--- src/rtl/dispense_arbiter.sv ---
// Round-robin arbiter sharing one water valve among paid-up coin stations.
// Define DISPENSE_COUNT_EN to add the saturating pour_count output.
module dispense_arbiter #(
   parameter int unsigned NUM_REQ     = 4,
   parameter int unsigned POUR_CYCLES = 16,
   parameter int unsigned GAP_CYCLES  = 2
) (
   input  logic               clock,
   input  logic               resetN,
   input  logic [NUM_REQ-1:0] req,
   input  logic               tank_empty,
   output logic [NUM_REQ-1:0] grant,
   output logic               valve_open,
   output logic [NUM_REQ-1:0] done,
   output logic               busy
`ifdef DISPENSE_COUNT_EN
   ,
   output logic [15:0]        pour_count
`endif
);

   localparam int unsigned PtrW   = $clog2(NUM_REQ);
   localparam int unsigned MaxCnt = (POUR_CYCLES > GAP_CYCLES) ? POUR_CYCLES : GAP_CYCLES;
   localparam int unsigned CntW   = (MaxCnt > 1) ? $clog2(MaxCnt) : 1;

   typedef enum logic [1:0] {StIdle, StPour, StDone, StGap} state_e;

   state_e              state_q, state_d;
   logic [NUM_REQ-1:0]  grant_q, grant_d;
   logic [CntW-1:0]     cnt_q, cnt_d;
   logic [PtrW-1:0]     ptr_q, ptr_d;

   logic                found;
   logic [PtrW-1:0]     win_idx;
   logic [PtrW-1:0]     probe;
   int unsigned         idx;

   // First requester at or after the pointer, wrapping modulo NUM_REQ.
   always_comb begin
      found   = 1'b0;
      win_idx = '0;
      idx     = 0;
      probe   = '0;
      for (int unsigned k = 0; k < NUM_REQ; k++) begin
         idx   = (32'(ptr_q) + k) % NUM_REQ;
         probe = PtrW'(idx);
         if (!found && req[probe]) begin
            found   = 1'b1;
            win_idx = probe;
         end
      end
   end

   always_comb begin
      state_d = state_q;
      grant_d = grant_q;
      cnt_d   = cnt_q;
      ptr_d   = ptr_q;
      unique case (state_q)
         StIdle: begin
            if (found && !tank_empty) begin
               state_d = StPour;
               grant_d = NUM_REQ'(1) << win_idx;
               cnt_d   = CntW'(POUR_CYCLES - 1);
               ptr_d   = (win_idx == PtrW'(NUM_REQ - 1)) ? '0 : win_idx + PtrW'(1);
            end
         end
         StPour: begin
            // Counter only advances on cycles the valve was actually open.
            if (!tank_empty) begin
               if (cnt_q == '0) state_d = StDone;
               else             cnt_d   = cnt_q - CntW'(1);
            end
         end
         StDone: begin
            state_d = StGap;
            grant_d = '0;
            cnt_d   = CntW'(GAP_CYCLES - 1);
         end
         StGap: begin
            if (cnt_q == '0) state_d = StIdle;
            else             cnt_d   = cnt_q - CntW'(1);
         end
         default: state_d = StIdle;
      endcase
   end

   always_ff @(posedge clock or negedge resetN) begin
      if (!resetN) begin
         state_q <= StIdle;
         grant_q <= '0;
         cnt_q   <= '0;
         ptr_q   <= '0;
      end else begin
         state_q <= state_d;
         grant_q <= grant_d;
         cnt_q   <= cnt_d;
         ptr_q   <= ptr_d;
      end
   end

   assign grant      = grant_q;
   assign valve_open = (state_q == StPour) && !tank_empty;
   assign done       = (state_q == StDone) ? grant_q : '0;
   assign busy       = (state_q != StIdle);

`ifdef DISPENSE_COUNT_EN
   logic [15:0] count_q;

   always_ff @(posedge clock or negedge resetN) begin
      if (!resetN) begin
         count_q <= '0;
      end else if (state_q == StDone && count_q != 16'hFFFF) begin
         count_q <= count_q + 16'd1;
      end
   end

   assign pour_count = count_q;
`endif

endmodule

--- config.mk ---
export PLATFORM = asap7
export DESIGN_NAME = dispense_arbiter
export DESIGN_NICKNAME = d
export VERILOG_FILES = /design/src/rtl/dispense_arbiter.sv
export SDC_FILE = /design/constraint.sdc
export NUM_CORES = 1
export LEC_CHECK = 0
export BUFFER_PORTS_ARGS = -buffer_cell BUFx2_ASAP7_75t_R
export CORE_MARGIN = 1.2
export CORE_UTILIZATION = 58
export CORNER = BC
export DETAILED_ROUTE_END_ITERATION = 12
export PLACE_DENSITY = 0.84
export SLEW_MARGIN = 20
export SYNTH_ARGS = -nofsm -noshare
export SYNTH_HDL_FRONTEND = slang
export SYNTH_SLANG_ARGS = --single-unit
export TNS_END_PERCENT = 10
--- constraint.sdc ---
# times in ps, capacitances in fF
create_clock -name clock -period 360 [get_ports clock]
set_input_delay 36 -clock clock [delete_from_list [all_inputs] [get_ports clock]]
set_output_delay 36 -clock clock [all_outputs]
set_load 1 [all_outputs]
# [Word level (Yosys, flattened, before mapping)]
# Index checks and enable logic that the tools add are counted.
[word_totals] out_inout_bits=10 reg_bits=12
[op_classes] n_eq_ne=8 magnitude_cmp=4 n_shift=1 n_mux=29 add_sub_neg=5 reduce_logical=17
[op_table] op="$mux W4" n=5
[op_table] op="$mux W2" n=9
[op_table] op="$pmux W4 S4" n=1
[op_table] op="$lt A2 B3 Y1 const B" n=4
[op_table] op="$bmux W1 S2" n=4
[op_table] op="$mux W1" n=8
[op_table] op="$ne A2 B2 Y1 const B" n=4
[op_table] op="$pmux W2 S4" n=1
[op_table] op="$pmux W4 S2" n=1
[op_table] op="$eq A2 B2 Y1 const B" n=3
[op_table] op="$reduce_and A2 Y1" n=3
[op_table] op="$logic_and A1 B1 Y1" n=5
[op_table] op="$add A2 B1 Y2 const B" n=2
[op_table] op="$add A2 B2 Y2 const B" n=2
[op_table] op="$logic_not A1 Y1" n=4
[op_table] op="$logic_not A4 Y1" n=1
[op_table] op="$reduce_and A4 Y1" n=1
[op_table] op="$reduce_bool A2 Y1" n=2
[op_table] op="$shl A1 B2 Y4 const A" n=1
[op_table] op="$sub A4 B1 Y4 const B" n=1
[op_table] op="$eq A2 B1 Y1 const B" n=1
[op_table] op="$logic_not A2 Y1" n=1

# [Longest topological paths before layout]
# Gate-level depths: netlist (run 1).
[depth] ltp_word=15 depth_mapped=6

# [Worst setup path before layout (run 1)]
# OpenSTA, ideal clock, no wires.
[synth_timing] path_type="flip-flop to flip-flop" from="register ptr_q[1]" to="register ptr_q[1]" t_required_ps=354.1 synth_period_minus_slack_ps=164.3 setup_ps=5.9 path_stages_with_launch=7 path_slack_ps=195.7 arrival_time_ps=158.3 path_cell_list="DFFASRHQNx1 > BUFx6f > NAND2x2 > AO21x1 > OA211x2 > OR3x1 > OA211x2"
[synth_between] elab_chain_cells=14 elab_cells_between_ends=30 classes_between="4 x add/sub; 1 x eq/ne; 17 x mux; 8 x reduce/logical"
[synth_lines] item="start, declared" line="31" text="logic [PtrW-1:0] ptr_q, ptr_d;"
[synth_lines] item="start signal, assigned" line="98" text="ptr_q <= ptr_d;"
[synth_lines] item="branches (longest 14 deep; another with $add A2 B1 Y2)"
# Several ways; the timed one is not identified. The select of a mux whose other input is x is not followed.
# A chain may end at the register's enable or synchronous reset.

# [Final worst setup path (run 1)]
[layout_timing] from="register state_q[0]" to="output valve_open"
[layout_between] elab_chain_cells=2
[layout_lines] item="start, declared" line="28" text="state_e state_q, state_d;"
[layout_lines] item="start signal, assigned" line="90" text="state_q <= StIdle;"
[layout_lines] item="start signal, assigned" line="95" text="state_q <= state_d;"
[layout_lines] item="$eq A2 B1 Y1" line="103" text="assign valve_open = (state_q == StPour) && !tank_empty;"
[layout_lines] item="$logic_and A1 B1 Y1" line="103"
[layout_lines] item="end, declared" line="13" text="output logic valve_open,"
# Every way passes these cells.

==> results of run 1 <==
power groups by stage:
stage,logic [mW],clock network (mW),registers [mW]
after CTS,0.128,0.0269,0.112
final,0.129,0.0269,0.112
after detailed placement,0.128,0,0.113
after floorplan,0.140,0,0.0945
after global routing,0.137,0.0284,0.114
after global placement,0.127,0,0.113
cells by family (layout without fill, tap and decap cells):
| kind of cell | count (synthesis) | after routing | synth area share |
|---|---|---|---|
| buf+inv | 23 | 37 | 0.1229 |
| compound gates | 25 | 25 | 0.2332 |
| flops | 12 | 12 | 0.3954 |
| other cells | 1 | 12 | 0.003802 |
| simple gates | 30 | 30 | 0.2446 |
state kept, by name (all words and copies together), names as in the netlist:
signal   flops
ptr_q        2
cnt_q        4
state_q      2
grant        4
cells in the mapped netlist (2+ instances only):
cell / instances / area, um^2
DFFASRHQNx1_ASAP7_75t_R: 12 / 4.549
OAI21x1_ASAP7_75t_R: 2 / 0.2333
OR2x2_ASAP7_75t_R: 2 / 0.1750
AO21x1_ASAP7_75t_R: 7 / 0.6124
OA21x2_ASAP7_75t_R: 6 / 0.6124
BUFx6f_ASAP7_75t_R: 3 / 0.4374
AND3x1_ASAP7_75t_R: 8 / 0.6998
AO32x1_ASAP7_75t_R: 5 / 0.5832
NAND2x1_ASAP7_75t_R: 10 / 0.8748
INVx1_ASAP7_75t_R: 18 / 0.7873
OR3x1_ASAP7_75t_R: 3 / 0.2624
OA211x2_ASAP7_75t_R: 3 / 0.3499
final timing paths:
check                                  startpoint                      to  slack, ps
max                        state_q[0]$_DFFE_PN0P_              valve_open        146
min                                        resetN    cnt_q[2]$_DFFE_PN0P_          6
max reg2reg                state_q[0]$_DFFE_PN0P_    cnt_q[1]$_DFFE_PN0P_        166
min reg2reg                  grant[0]$_DFFE_PN0P_    grant[0]$_DFFE_PN0P_         39
max in group asynchronous                  resetN    ptr_q[1]$_DFFE_PN0P_        343
min in group clock                     tank_empty  state_q[0]$_DFFE_PN0P_         26
layout make-up:
cell class	count	share of cell area
Multi-Input combinational cell	55	0.4036
Sequential cell	12	0.3340
Timing Repair Buffer	16	0.08565
Tap cell	30	0.06424
Inverter	18	0.05782
Tie cell	12	0.03854
Clock buffer	3	0.01606
metrics by stage:
step	hold slack (ps)	cells	setup WS (ps)
2_1_floorplan	19.10	102	195.7
3_3_place_gp	38.41	143	173.2
3_5_place_dp	38.63	143	169.3
4_1_cts	6.631	146	146.9
5_1_grt	6.739	146	139.2
6_report	5.698	146	145.5
worst register-to-register path, stage delays in order, from the launching register on:
cell and delay (ps):
DFFASRHQNx1_ASAP7_75t_R 82, NAND2x1_ASAP7_75t_R 29, OA22x2_ASAP7_75t_R 30, OA21x2_ASAP7_75t_R 20, AND4x1_ASAP7_75t_R 21
routing by layer:
metal	global-route usage	vias up	routed length, um
M1	-	346	-
M2	0.1288	452	71
M4	0.02997	8	29
M3	0.09843	64	89
M7	0	-	0
M5	0.02195	0	8
M6	0	0	0
==> impl_results.html, run 1 <==
<table>
<tr><th>Metric</th><th>Value</th></tr>
<tr><th colspan="2">Yosys</th></tr>
<tr><td>Area of the mapped netlist</td><td>11.50 um^2</td></tr>
<tr><td>Cell count after synthesis</td><td>91</td></tr>
<tr><td>Number of synthesis warnings</td><td>1</td></tr>
<tr><td>Part of the Yosys area used for sequential elements</td><td>0.3954</td></tr>
<tr><td>Dominant register cell in the synthesized netlist</td><td>DFFASRHQNx1_ASAP7_75t_R</td></tr>
<tr><td>FFs w/ async S/R, synth</td><td>1.000</td></tr>
<tr><td>FF+latch count, synth</td><td>12</td></tr>
<tr><td>Average size of a mapped cell</td><td>0.1264 um^2</td></tr>
<tr><td>Number of distinct standard cells referenced by the synthesized netlist</td><td>24</td></tr>
<tr><th colspan="2">Finish</th></tr>
<tr><td>Commonest non-fill, non-tap cell in the layout</td><td>BUFx2_ASAP7_75t_R</td></tr>
<tr><td>Number of diodes</td><td>0</td></tr>
<tr><td>Multi-input gate area in the final layout</td><td>5.497 um^2</td></tr>
<tr><td>Proportion of layout cells with a drive suffix above 1</td><td>0.2845</td></tr>
<tr><td>Net count, final</td><td>125</td></tr>
<tr><td>Final core utilization</td><td>0.7687</td></tr>
<tr><td>Layout overhead on the synthesized area</td><td>18.37%</td></tr>
<tr><td>Area used by sequential logic in the layout</td><td>4.549 um^2</td></tr>
<tr><td>Layout filler cell count</td><td>100</td></tr>
<tr><td>Final design area excluding fillers</td><td>13.62 um^2</td></tr>
<tr><td>Commonest non-fill, non-tap cells in the layout</td><td>BUFx2_ASAP7_75t_R (19), INVx1_ASAP7_75t_R (18), DFFASRHQNx1_ASAP7_75t_R (12), TIEHIx1_ASAP7_75t_R (12), NAND2x1_ASAP7_75t_R (10)</td></tr>
<tr><th colspan="2">Pwr</th></tr>
<tr><td>Pwr Total</td><td>0.2673 mW</td></tr>
<tr><td>Clk network pwr share</td><td>0.101</td></tr>
<tr><td>Power dissipated by switching net loads</td><td>0.1098 mW</td></tr>
<tr><td>Part of the power in registers</td><td>0.419</td></tr>
<tr><td>LEAKAGE</td><td>6.612 nW</td></tr>
<tr><td>Design internal power</td><td>0.1575 mW</td></tr>
<tr><td>Largest vdd supply drop</td><td>4606 uV</td></tr>
<tr><td>Net Sw Frac</td><td>0.4108</td></tr>
<tr><td>Combinational group share of total power</td><td>0.481</td></tr>
<tr><td>Pwr/cell area</td><td>19630 nW/um^2</td></tr>
<tr><th colspan="2">Clock tree</th></tr>
<tr><td>Inserted Clock Buffers</td><td>3</td></tr>
<tr><td>Resize count post-CTS</td><td>0</td></tr>
<tr><td>Count of hold buffers inserted by post-cts repair</td><td>0</td></tr>
<tr><td>Clock tree from TritonCTS</td><td>built</td></tr>
<tr><td>Clock slew at the register clock pins of the worst setup and hold paths</td><td>16 ps</td></tr>
<tr><td>Clock tree sinks</td><td>12</td></tr>
<tr><td>H-tree depth</td><td>1</td></tr>
<tr><td># Post-CTS Setup Buffers</td><td>0</td></tr>
<tr><td>Max clock buf depth</td><td>2</td></tr>
<tr><td>Master cell of the clock root buffer</td><td>BUFx2_ASAP7_75t_R</td></tr>
<tr><td>Worst-skew pair later-pin latency</td><td>30 ps</td></tr>
<tr><th colspan="2">Worst setup path</th></tr>
<tr><td>Nature of the critical path endpoint</td><td>output port</td></tr>
<tr><td>Highest-delay cell along the critical path</td><td>DFFASRHQNx1_ASAP7_75t_R</td></tr>
<tr><td>Kind of critical path</td><td>flip-flop to output port</td></tr>
<tr><td>Data required time of the critical path</td><td>324 ps</td></tr>
<tr><td>Reg2reg path depth</td><td>4</td></tr>
<tr><td>Number of buffer and inverter instances along the worst setup path</td><td>2</td></tr>
<tr><td>CP max FO</td><td>17</td></tr>
<tr><td>Startpoint kind of the worst setup timing path</td><td>flip-flop</td></tr>
<tr><td>CP top delay family</td><td>flip-flops</td></tr>
<tr><td>Number of cells on the critical path</td><td>3</td></tr>
<tr><td>Max stage delay on crit path</td><td>82 ps</td></tr>
<tr><td>Data arrival time of the critical path</td><td>179 ps</td></tr>
<tr><td>Crit path cell chain</td><td>INVx1 -&gt; AND3x1 -&gt; BUFx2</td></tr>
<tr><th colspan="2">Global routing</th></tr>
<tr><td>Global-route usage over all layers</td><td>0.05661</td></tr>
<tr><td>Vias in the first global route</td><td>810</td></tr>
<tr><td>Overflow left after global routing</td><td>0</td></tr>
<tr><td>Pin count of the biggest net entering global routing</td><td>18</td></tr>
<tr><td>Wire length of the first global-routing pass</td><td>352 um</td></tr>
<tr><th colspan="2">Placement</th></tr>
<tr><td>GPL Wtd Cong</td><td>0.5357</td></tr>
<tr><td>HPWL Detailed</td><td>161.9 um</td></tr>
<tr><td>Port Buf Inserts</td><td>16</td></tr>
<tr><td>Instance area after placement</td><td>13.40 um^2</td></tr>
<tr><th colspan="2">Route</th></tr>
<tr><td>Detailed-route DRC error count</td><td>0</td></tr>
<tr><td>Routed wire length</td><td>198 um</td></tr>
<tr><td>Via density per instance</td><td>5.959</td></tr>
<tr><td>Total vias in the final route</td><td>870</td></tr>
<tr><td>Detailed Route Iter0 Violations</td><td>32</td></tr>
<tr><td>Number of detailed-routing iterations run before antenna repair</td><td>3</td></tr>
<tr><td>Wire length per cell</td><td>1.356 um</td></tr>
<tr><td>Remaining antenna violation count after routing</td><td>0</td></tr>
<tr><th colspan="2">Timing</th></tr>
<tr><td>Slew Limit Headroom</td><td>0.6916</td></tr>
<tr><td>Final worst path period need</td><td>214.5 ps</td></tr>
<tr><td>Final Hold Violating Endpoints</td><td>0</td></tr>
<tr><td>Total setup violations reported at the end of the flow</td><td>0</td></tr>
<tr><td>Number of slew-limit violations in the final report</td><td>0</td></tr>
<tr><td>Highest Clock Rate</td><td>4662 MHz</td></tr>
<tr><td>Unrepaired setup endpoints after global routing</td><td>false</td></tr>
<tr><td>Final total negative setup slack</td><td>0 ps</td></tr>
<tr><td>Setup Skew</td><td>2.096 ps</td></tr>
<tr><td>Actual slew at the worst max-slew pin</td><td>98.69 ps</td></tr>
<tr><td>Crit share post-route</td><td>0.5958</td></tr>
<tr><th colspan="2">Floorplan</th></tr>
<tr><td>Starting utilization of the core area</td><td>0.6494</td></tr>
<tr><td>Die width</td><td>6.853 um</td></tr>
<tr><td>Std-Cell Core Area</td><td>17.71 um^2</td></tr>
<tr><td>Number of rows in the core area</td><td>15</td></tr>
<tr><td>Height of the chip</td><td>6.853 um</td></tr>
<tr><td>I/O pins</td><td>17</td></tr>
<tr><td>Die Footprint</td><td>46.96 um^2</td></tr>
<tr><th colspan="2">Job</th></tr>
<tr><td>Maximum Capacitance Violations</td><td>0</td></tr>
<tr><th colspan="2">Min path</th></tr>
<tr><td>Hold Crit Class</td><td>input pin to asynchronous set/reset pin</td></tr>
<tr><th colspan="2">Status</th></tr>
<tr><td>Run status</td><td>complete, no violations</td></tr>
</table>
Power figures use the tool's default switching activity.
==> run 2: changes to the inputs <==
- CORE_UTILIZATION: 58 -> 54
- PLACE_DENSITY: 0.84 -> 0.79
- clock period: 360 -> 200 ps (I/O delays scaled with it)
==> run 2 against run 1 <==
- first-iteration DRC count decreased by 25%
- via count increased by 2.3%
- sequential cell count stayed put
- largest power group unchanged
- critical path type unchanged
- critical path depth stayed put
- non-clock buffer count rose by 2
- combinational power is 92% higher
- setup slack got worse by 130 ps
- cell area rose by 1.6%
- largest cell class unchanged
- highest routed layer unchanged
==> impl_results.html, run 2 (synthesis gave the netlist of run 1 again) <==
<table>
<tr><th>Metric</th><th>Value</th></tr>
<tr><th colspan="2">Worst setup path</th></tr>
<tr><td>Nature of the critical path endpoint</td><td>output port</td></tr>
<tr><td>Data arrival time of the critical path</td><td>163 ps</td></tr>
<tr><td>Max stage delay on crit path</td><td>63 ps</td></tr>
<tr><td>Highest-delay cell along the critical path</td><td>DFFASRHQNx1_ASAP7_75t_R</td></tr>
<tr><td>Reg2Reg Launch Point</td><td>ptr_q[1]$_DFFE_PN0P_</td></tr>
<tr><td>Flop-to-flop setup slack</td><td>19 ps</td></tr>
<tr><td>Crit path cell chain</td><td>INVx1 -&gt; AND3x1 -&gt; BUFx2</td></tr>
<tr><td>Number of buffer and inverter instances along the worst setup path</td><td>2</td></tr>
<tr><td>Kind of critical path</td><td>flip-flop to output port</td></tr>
<tr><td>Endpoint of the worst-slack reg-to-reg timing path</td><td>ptr_q[1]$_DFFE_PN0P_</td></tr>
<tr><td>Reg2reg path depth</td><td>4</td></tr>
<tr><td>Startpoint kind of the worst setup timing path</td><td>flip-flop</td></tr>
<tr><td>Data required time of the critical path</td><td>180 ps</td></tr>
<tr><td>CP max FO</td><td>8</td></tr>
<tr><td>CP top delay family</td><td>flip-flops</td></tr>
<tr><th colspan="2">Route</th></tr>
<tr><td>Detailed-route DRC error count</td><td>0</td></tr>
<tr><td>Remaining antenna violation count after routing</td><td>0</td></tr>
<tr><td>Number of detailed-routing iterations run before antenna repair</td><td>2</td></tr>
<tr><td>Detailed Route Iter0 Violations</td><td>24</td></tr>
<tr><td>M3 WL</td><td>101 um</td></tr>
<tr><td>Via density per instance</td><td>5.933</td></tr>
<tr><td>Total vias in the final route</td><td>890</td></tr>
<tr><td>Top sig layer</td><td>M5</td></tr>
<tr><td>Wire length per cell</td><td>1.407 um</td></tr>
<tr><td>M2 wire length</td><td>83 um</td></tr>
<tr><td>Routed wire length</td><td>211 um</td></tr>
<tr><td>Detail Route M4 WL</td><td>15 um</td></tr>
<tr><th colspan="2">Clock tree</th></tr>
<tr><td>Clock tree from TritonCTS</td><td>built</td></tr>
<tr><td>Worst-skew pair later-pin latency</td><td>29 ps</td></tr>
<tr><td>Clock slew at the register clock pins of the worst setup and hold paths</td><td>15 ps</td></tr>
<tr><td>Inserted Clock Buffers</td><td>3</td></tr>
<tr><td>H-tree depth</td><td>1</td></tr>
<tr><td>Max clock buf depth</td><td>2</td></tr>
<tr><td>Resize count post-CTS</td><td>0</td></tr>
<tr><td>Clock tree sinks</td><td>12</td></tr>
<tr><td>Master cell of the clock root buffer</td><td>BUFx2_ASAP7_75t_R</td></tr>
<tr><th colspan="2">Timing</th></tr>
<tr><td>Setup Skew</td><td>1.869 ps</td></tr>
<tr><td>Final worst path period need</td><td>182.7 ps</td></tr>
<tr><td>Highest Clock Rate</td><td>5473 MHz</td></tr>
<tr><td>Final setup margin</td><td>17.27 ps</td></tr>
<tr><td>Unrepaired setup endpoints after global routing</td><td>false</td></tr>
<tr><td>Final total negative setup slack</td><td>0 ps</td></tr>
<tr><td>Total setup violations reported at the end of the flow</td><td>0</td></tr>
<tr><td>Actual slew at the worst max-slew pin</td><td>57.15 ps</td></tr>
<tr><td>Slew Limit Headroom</td><td>0.8214</td></tr>
<tr><td>Final Hold Violating Endpoints</td><td>0</td></tr>
<tr><td>Crit share post-route</td><td>0.9136</td></tr>
<tr><td>Number of slew-limit violations in the final report</td><td>0</td></tr>
<tr><th colspan="2">Global routing</th></tr>
<tr><td>Pin count of the biggest net entering global routing</td><td>15</td></tr>
<tr><td>Overflow left after global routing</td><td>0</td></tr>
<tr><td>Vias in the first global route</td><td>845</td></tr>
<tr><td>Global-route usage over all layers</td><td>0.05503</td></tr>
<tr><td>Wire length of the first global-routing pass</td><td>355 um</td></tr>
<tr><th colspan="2">Finish</th></tr>
<tr><td>Layout overhead on the synthesized area</td><td>20.27%</td></tr>
<tr><td>Commonest non-fill, non-tap cells in the layout</td><td>BUFx2_ASAP7_75t_R (20), INVx1_ASAP7_75t_R (18), DFFASRHQNx1_ASAP7_75t_R (12), TIEHIx1_ASAP7_75t_R (12), NAND2x1_ASAP7_75t_R (10)</td></tr>
<tr><td>Proportion of layout cells with a drive suffix above 1</td><td>0.2966</td></tr>
<tr><td>Commonest non-fill, non-tap cell in the layout</td><td>BUFx2_ASAP7_75t_R</td></tr>
<tr><td>Number of diodes</td><td>0</td></tr>
<tr><td>Net count, final</td><td>127</td></tr>
<tr><th colspan="2">Placement</th></tr>
<tr><td>Port Buf Inserts</td><td>16</td></tr>
<tr><td>GPL Wtd Cong</td><td>0.4901</td></tr>
<tr><td>Placement Setup Slack</td><td>20.76 ps</td></tr>
<tr><td>HPWL Detailed</td><td>171.1 um</td></tr>
<tr><th colspan="2">Floorplan</th></tr>
<tr><td>Die width</td><td>7.015 um</td></tr>
<tr><td>Starting utilization of the core area</td><td>0.5871</td></tr>
<tr><td>Height of the chip</td><td>7.015 um</td></tr>
<tr><td>Die Footprint</td><td>49.21 um^2</td></tr>
<tr><td>I/O pins</td><td>17</td></tr>
<tr><td>Number of rows in the core area</td><td>16</td></tr>
<tr><td>Std-Cell Core Area</td><td>19.60 um^2</td></tr>
<tr><th colspan="2">Pwr</th></tr>
<tr><td>Largest vdd supply drop</td><td>7623 uV</td></tr>
<tr><td>Pwr Total</td><td>0.4846 mW</td></tr>
<tr><td>Pwr/cell area</td><td>35020 nW/um^2</td></tr>
<tr><td>LEAKAGE</td><td>6.722 nW</td></tr>
<tr><th colspan="2">Job</th></tr>
<tr><td>Maximum Capacitance Violations</td><td>0</td></tr>
<tr><th colspan="2">Status</th></tr>
<tr><td>Run status</td><td>complete, no violations</td></tr>
<tr><th colspan="2">Min path</th></tr>
<tr><td>Hold Crit Class</td><td>input pin to asynchronous set/reset pin</td></tr>
</table>
==> run 2: cell count changes in the layout (fill, tap and decap cells not counted) <==
cell / before / now
BUFx3_ASAP7_75t_R: 0 / 1
BUFx2_ASAP7_75t_R: 19 / 20
==> run 2: worst max-delay path by stage <==
stage	slack (ps)	endpoint	depth (start not counted)	start
floorplan	36	ptr_q[1]$_DFFE_PN0P_	6	ptr_q[1]$_DFFE_PN0P_
global placement	23	ptr_q[1]$_DFFE_PN0P_	4	ptr_q[1]$_DFFE_PN0P_
detailed placement	21	ptr_q[1]$_DFFE_PN0P_	4	ptr_q[1]$_DFFE_PN0P_
CTS	16	done[1]	3	state_q[1]$_DFFE_PN0P_
global route	10	done[1]	3	state_q[1]$_DFFE_PN0P_
finish	17	done[2]	3	state_q[1]$_DFFE_PN0P_
==> run 2: cell type report <==
| cell class | count | area (um^2) |
|---|---|---|
| Fill cell | 131 | 5.759 |
| Inverter | 18 | 0.7873 |
| Multi-Input combinational cell | 55 | 5.497 |
| Timing Repair Buffer | 18 | 1.327 |
| Tap cell | 32 | 0.9331 |
| Tie cell | 12 | 0.5249 |
| Clock buffer | 3 | 0.2187 |
| Sequential cell | 12 | 4.549 |
==> run 2: power breakdown <==
group / switching (mW) / internal (mW) / leakage [nW]
Combinational: 0.127 / 0.122 / 5.20
Sequential: 0.0445 / 0.144 / 1.39
Clock: 0.0271 / 0.0203 / 0.130
Total: 0.198 / 0.286 / 6.72
==> run 2: what timing repair did <==
action	CTS	global route
setup buffers	0	0
hold endpoints to repair	12	0
hold buffers	1	0
==> run 2: routing by layer <==
metal  up-vias  global-route usage
M1         350                   -
M7           -                   0
M4          11             0.01766
M3          47              0.1087
M5           0             0.02243
M2         482              0.1205
M6           0                   0
==> run 2: per-stage QoR <==
| step | instance area (um^2) | cells | util | hold slack [ps] |
|---|---|---|---|---|
| 2_1_floorplan | 11.98 | 102 | - | 3.097 |
| 3_3_place_gp | 13.54 | 146 | 0.6912 | 24.42 |
| 3_5_place_dp | 13.54 | 146 | 0.6912 | 24.41 |
| 4_1_cts | 13.84 | 150 | 0.7061 | 2.495 |
| 5_1_grt | 13.84 | 150 | 0.7061 | 3.449 |
| 6_report | 13.84 | 150 | 0.7061 | 2.527 |
==> run 3: changes to the inputs <==
- PLACE_DENSITY: 0.79 -> 0.8
==> run 3 against run 2 <==
- die area did not move
- hold slack got worse by 2.1 ps
- clock power rose by 56%
- via count rose by 4.0%
- combinational power barely moved
- critical path depth did not move
- clock skew fell by 0.29 ps
- sequential share of layout area fell by 0.41 points
- first-iteration DRC count fell by 25%
- sequential power barely moved
- utilization rose by 0.89 points
- sequential cell count did not move
- critical path type unchanged
==> impl_results.html, run 3 (synthesis gave the netlist of run 1 again) <==
<table>
<tr><th>Metric</th><th>Value</th></tr>
<tr><th colspan="2">Status</th></tr>
<tr><td>Run status</td><td>complete, no violations</td></tr>
<tr><th colspan="2">Timing</th></tr>
<tr><td>Crit share post-route</td><td>0.9327</td></tr>
<tr><td>Final worst path period need</td><td>186.5 ps</td></tr>
<tr><td>Slew Limit Headroom</td><td>0.8195</td></tr>
<tr><td>Final Hold Violating Endpoints</td><td>0</td></tr>
<tr><td>Final total negative setup slack</td><td>0 ps</td></tr>
<tr><td>Unrepaired setup endpoints after global routing</td><td>false</td></tr>
<tr><td>Total setup violations reported at the end of the flow</td><td>0</td></tr>
<tr><td>Highest Clock Rate</td><td>5361 MHz</td></tr>
<tr><td>Number of slew-limit violations in the final report</td><td>0</td></tr>
<tr><td>Actual slew at the worst max-slew pin</td><td>57.75 ps</td></tr>
<tr><td>Worst hold slack after final layout</td><td>0.4079 ps</td></tr>
<tr><td>Setup Skew</td><td>1.582 ps</td></tr>
<tr><th colspan="2">Clock tree</th></tr>
<tr><td>Master cell of the clock root buffer</td><td>BUFx2_ASAP7_75t_R</td></tr>
<tr><td>H-tree depth</td><td>1</td></tr>
<tr><td>Max clock buf depth</td><td>2</td></tr>
<tr><td>Worst-skew pair later-pin latency</td><td>31 ps</td></tr>
<tr><td>Clock tree sinks</td><td>12</td></tr>
<tr><td>Clock slew at the register clock pins of the worst setup and hold paths</td><td>17 ps</td></tr>
<tr><td>Inserted Clock Buffers</td><td>3</td></tr>
<tr><td>Clock tree from TritonCTS</td><td>built</td></tr>
<tr><td># Post-CTS Setup Buffers</td><td>0</td></tr>
<tr><th colspan="2">Worst setup path</th></tr>
<tr><td>Startpoint kind of the worst setup timing path</td><td>flip-flop</td></tr>
<tr><td>Data arrival time of the critical path</td><td>167 ps</td></tr>
<tr><td>Max stage delay on crit path</td><td>63 ps</td></tr>
<tr><td>Kind of critical path</td><td>flip-flop to output port</td></tr>
<tr><td>Nature of the critical path endpoint</td><td>output port</td></tr>
<tr><td>CP top delay family</td><td>flip-flops</td></tr>
<tr><td>Crit path cell chain</td><td>INVx1 -&gt; AND3x1 -&gt; BUFx2</td></tr>
<tr><td>Number of buffer and inverter instances along the worst setup path</td><td>2</td></tr>
<tr><td>Data required time of the critical path</td><td>180 ps</td></tr>
<tr><td>Highest-delay cell along the critical path</td><td>DFFASRHQNx1_ASAP7_75t_R</td></tr>
<tr><td>CP max FO</td><td>8</td></tr>
<tr><th colspan="2">Route</th></tr>
<tr><td>Detailed-route DRC error count</td><td>0</td></tr>
<tr><td>Via density per instance</td><td>6.132</td></tr>
<tr><td>Number of detailed-routing iterations run before antenna repair</td><td>2</td></tr>
<tr><td>Total vias in the final route</td><td>926</td></tr>
<tr><td>Wire length per cell</td><td>1.364 um</td></tr>
<tr><td>Remaining antenna violation count after routing</td><td>0</td></tr>
<tr><td>Routed wire length</td><td>206 um</td></tr>
<tr><td>Detailed Route Iter0 Violations</td><td>18</td></tr>
<tr><th colspan="2">Floorplan</th></tr>
<tr><td>Std-Cell Core Area</td><td>19.60 um^2</td></tr>
<tr><td>Height of the chip</td><td>7.015 um</td></tr>
<tr><td>Starting utilization of the core area</td><td>0.5871</td></tr>
<tr><td>Die Footprint</td><td>49.21 um^2</td></tr>
<tr><td>Number of rows in the core area</td><td>16</td></tr>
<tr><td>Die width</td><td>7.015 um</td></tr>
<tr><td>I/O pins</td><td>17</td></tr>
<tr><th colspan="2">Global routing</th></tr>
<tr><td>Global-route usage over all layers</td><td>0.05356</td></tr>
<tr><td>Global routing M3 resource utilization</td><td>0.09646</td></tr>
<tr><td>Overflow left after global routing</td><td>0</td></tr>
<tr><td>Pin count of the biggest net entering global routing</td><td>15</td></tr>
<tr><td>M4 Track Usage GR</td><td>0.01850</td></tr>
<tr><td>Vias in the first global route</td><td>822</td></tr>
<tr><td>Wire length of the first global-routing pass</td><td>345 um</td></tr>
<tr><td>Most crowded layer after global routing</td><td>M2</td></tr>
<tr><td>GR Layer Usage M2</td><td>0.1212</td></tr>
<tr><th colspan="2">Finish</th></tr>
<tr><td>Number of diodes</td><td>0</td></tr>
<tr><td>Commonest non-fill, non-tap cell in the layout</td><td>BUFx2_ASAP7_75t_R</td></tr>
<tr><td>Layout filler cell count</td><td>108</td></tr>
<tr><td>Net count, final</td><td>127</td></tr>
<tr><td>Final design area excluding fillers</td><td>14.01 um^2</td></tr>
<tr><td>Commonest non-fill, non-tap cells in the layout</td><td>BUFx2_ASAP7_75t_R (20), INVx1_ASAP7_75t_R (18), DFFASRHQNx1_ASAP7_75t_R (12), TIEHIx1_ASAP7_75t_R (12), NAND2x1_ASAP7_75t_R (10)</td></tr>
<tr><td>Layout overhead on the synthesized area</td><td>21.80%</td></tr>
<tr><td>Number of standard cells in the layout, taps in and fillers out</td><td>151</td></tr>
<tr><td>Proportion of layout cells with a drive suffix above 1</td><td>0.3025</td></tr>
<tr><th colspan="2">Placement</th></tr>
<tr><td>GPL Wtd Cong</td><td>0.4819</td></tr>
<tr><td>Cell total after placement</td><td>146</td></tr>
<tr><td>HPWL Detailed</td><td>158.1 um</td></tr>
<tr><td>Instance area after placement</td><td>13.54 um^2</td></tr>
<tr><td>Port Buf Inserts</td><td>16</td></tr>
<tr><th colspan="2">Pwr</th></tr>
<tr><td>Pwr Total</td><td>0.5117 mW</td></tr>
<tr><td>Largest vdd supply drop</td><td>11280 uV</td></tr>
<tr><td>LEAKAGE</td><td>6.874 nW</td></tr>
<tr><td>Pwr/cell area</td><td>36520 nW/um^2</td></tr>
<tr><th colspan="2">Job</th></tr>
<tr><td>Maximum Capacitance Violations</td><td>0</td></tr>
<tr><th colspan="2">Min path</th></tr>
<tr><td>Hold Crit Class</td><td>input pin to asynchronous set/reset pin</td></tr>
</table>
[run 3: metal layers]
metal  wire length [um]  vias to the layer above
M4                   19                       16
M5                   12                        0
M7                    0                        -
M1                    -                      351
M6                    0                        0
M2                   80                      494
M3                   93                       65
[run 3: final cells by class]
cell class	instances	area (um^2)	area share
multi-input cells	55	5.497	0.3923
repair buffers	18	1.327	0.09469
tie cells	12	0.5249	0.03746
inverters	18	0.7873	0.05619
clock buffers	4	0.3937	0.02810
flip-flops and latches	12	4.549	0.3247
well taps	32	0.9331	0.06660
[run 3: worst paths after layout]
path / startpoint / endpoint / slack [ps] / depth (start not counted)
min in group clock: tank_empty / state_q[0]$_DFFE_PN0P_ / 7 / 2
hold reg to reg: grant[0]$_DFFE_PN0P_ / grant[0]$_DFFE_PN0P_ / 42 / 1
max in group asynchronous: resetN / cnt_q[2]$_DFFE_PN0P_ / 189 / 2
setup / recovery: state_q[1]$_DFFE_PN0P_ / done[3] / 13 / 3
setup reg to reg: ptr_q[1]$_DFFE_PN0P_ / ptr_q[1]$_DFFE_PN0P_ / 18 / 4
hold / removal: resetN / ptr_q[0]$_DFFE_PN0P_ / 0.4 / 2
[run 3: metrics by stage]
stage                 util  setup WS (ps)
finish              0.7150          13.46
CTS                 0.7150          15.38
detailed placement  0.6912          20.48
global route        0.7150          6.725
global placement    0.6912          22.08
floorplan                -          35.72
[run 3: what timing repair did]
item	CTS	global route
gates resized for setup	0	0
hold buffers	1	0
setup endpoints to repair	0	0
hold endpoints to repair	12	0
[run 3: where the power goes]
group | switching [mW] | internal [mW] | leakage (nW)
clock network | 0.0313 | 0.0425 | 0.283
registers | 0.0442 | 0.144 | 1.39
logic | 0.128 | 0.122 | 5.20
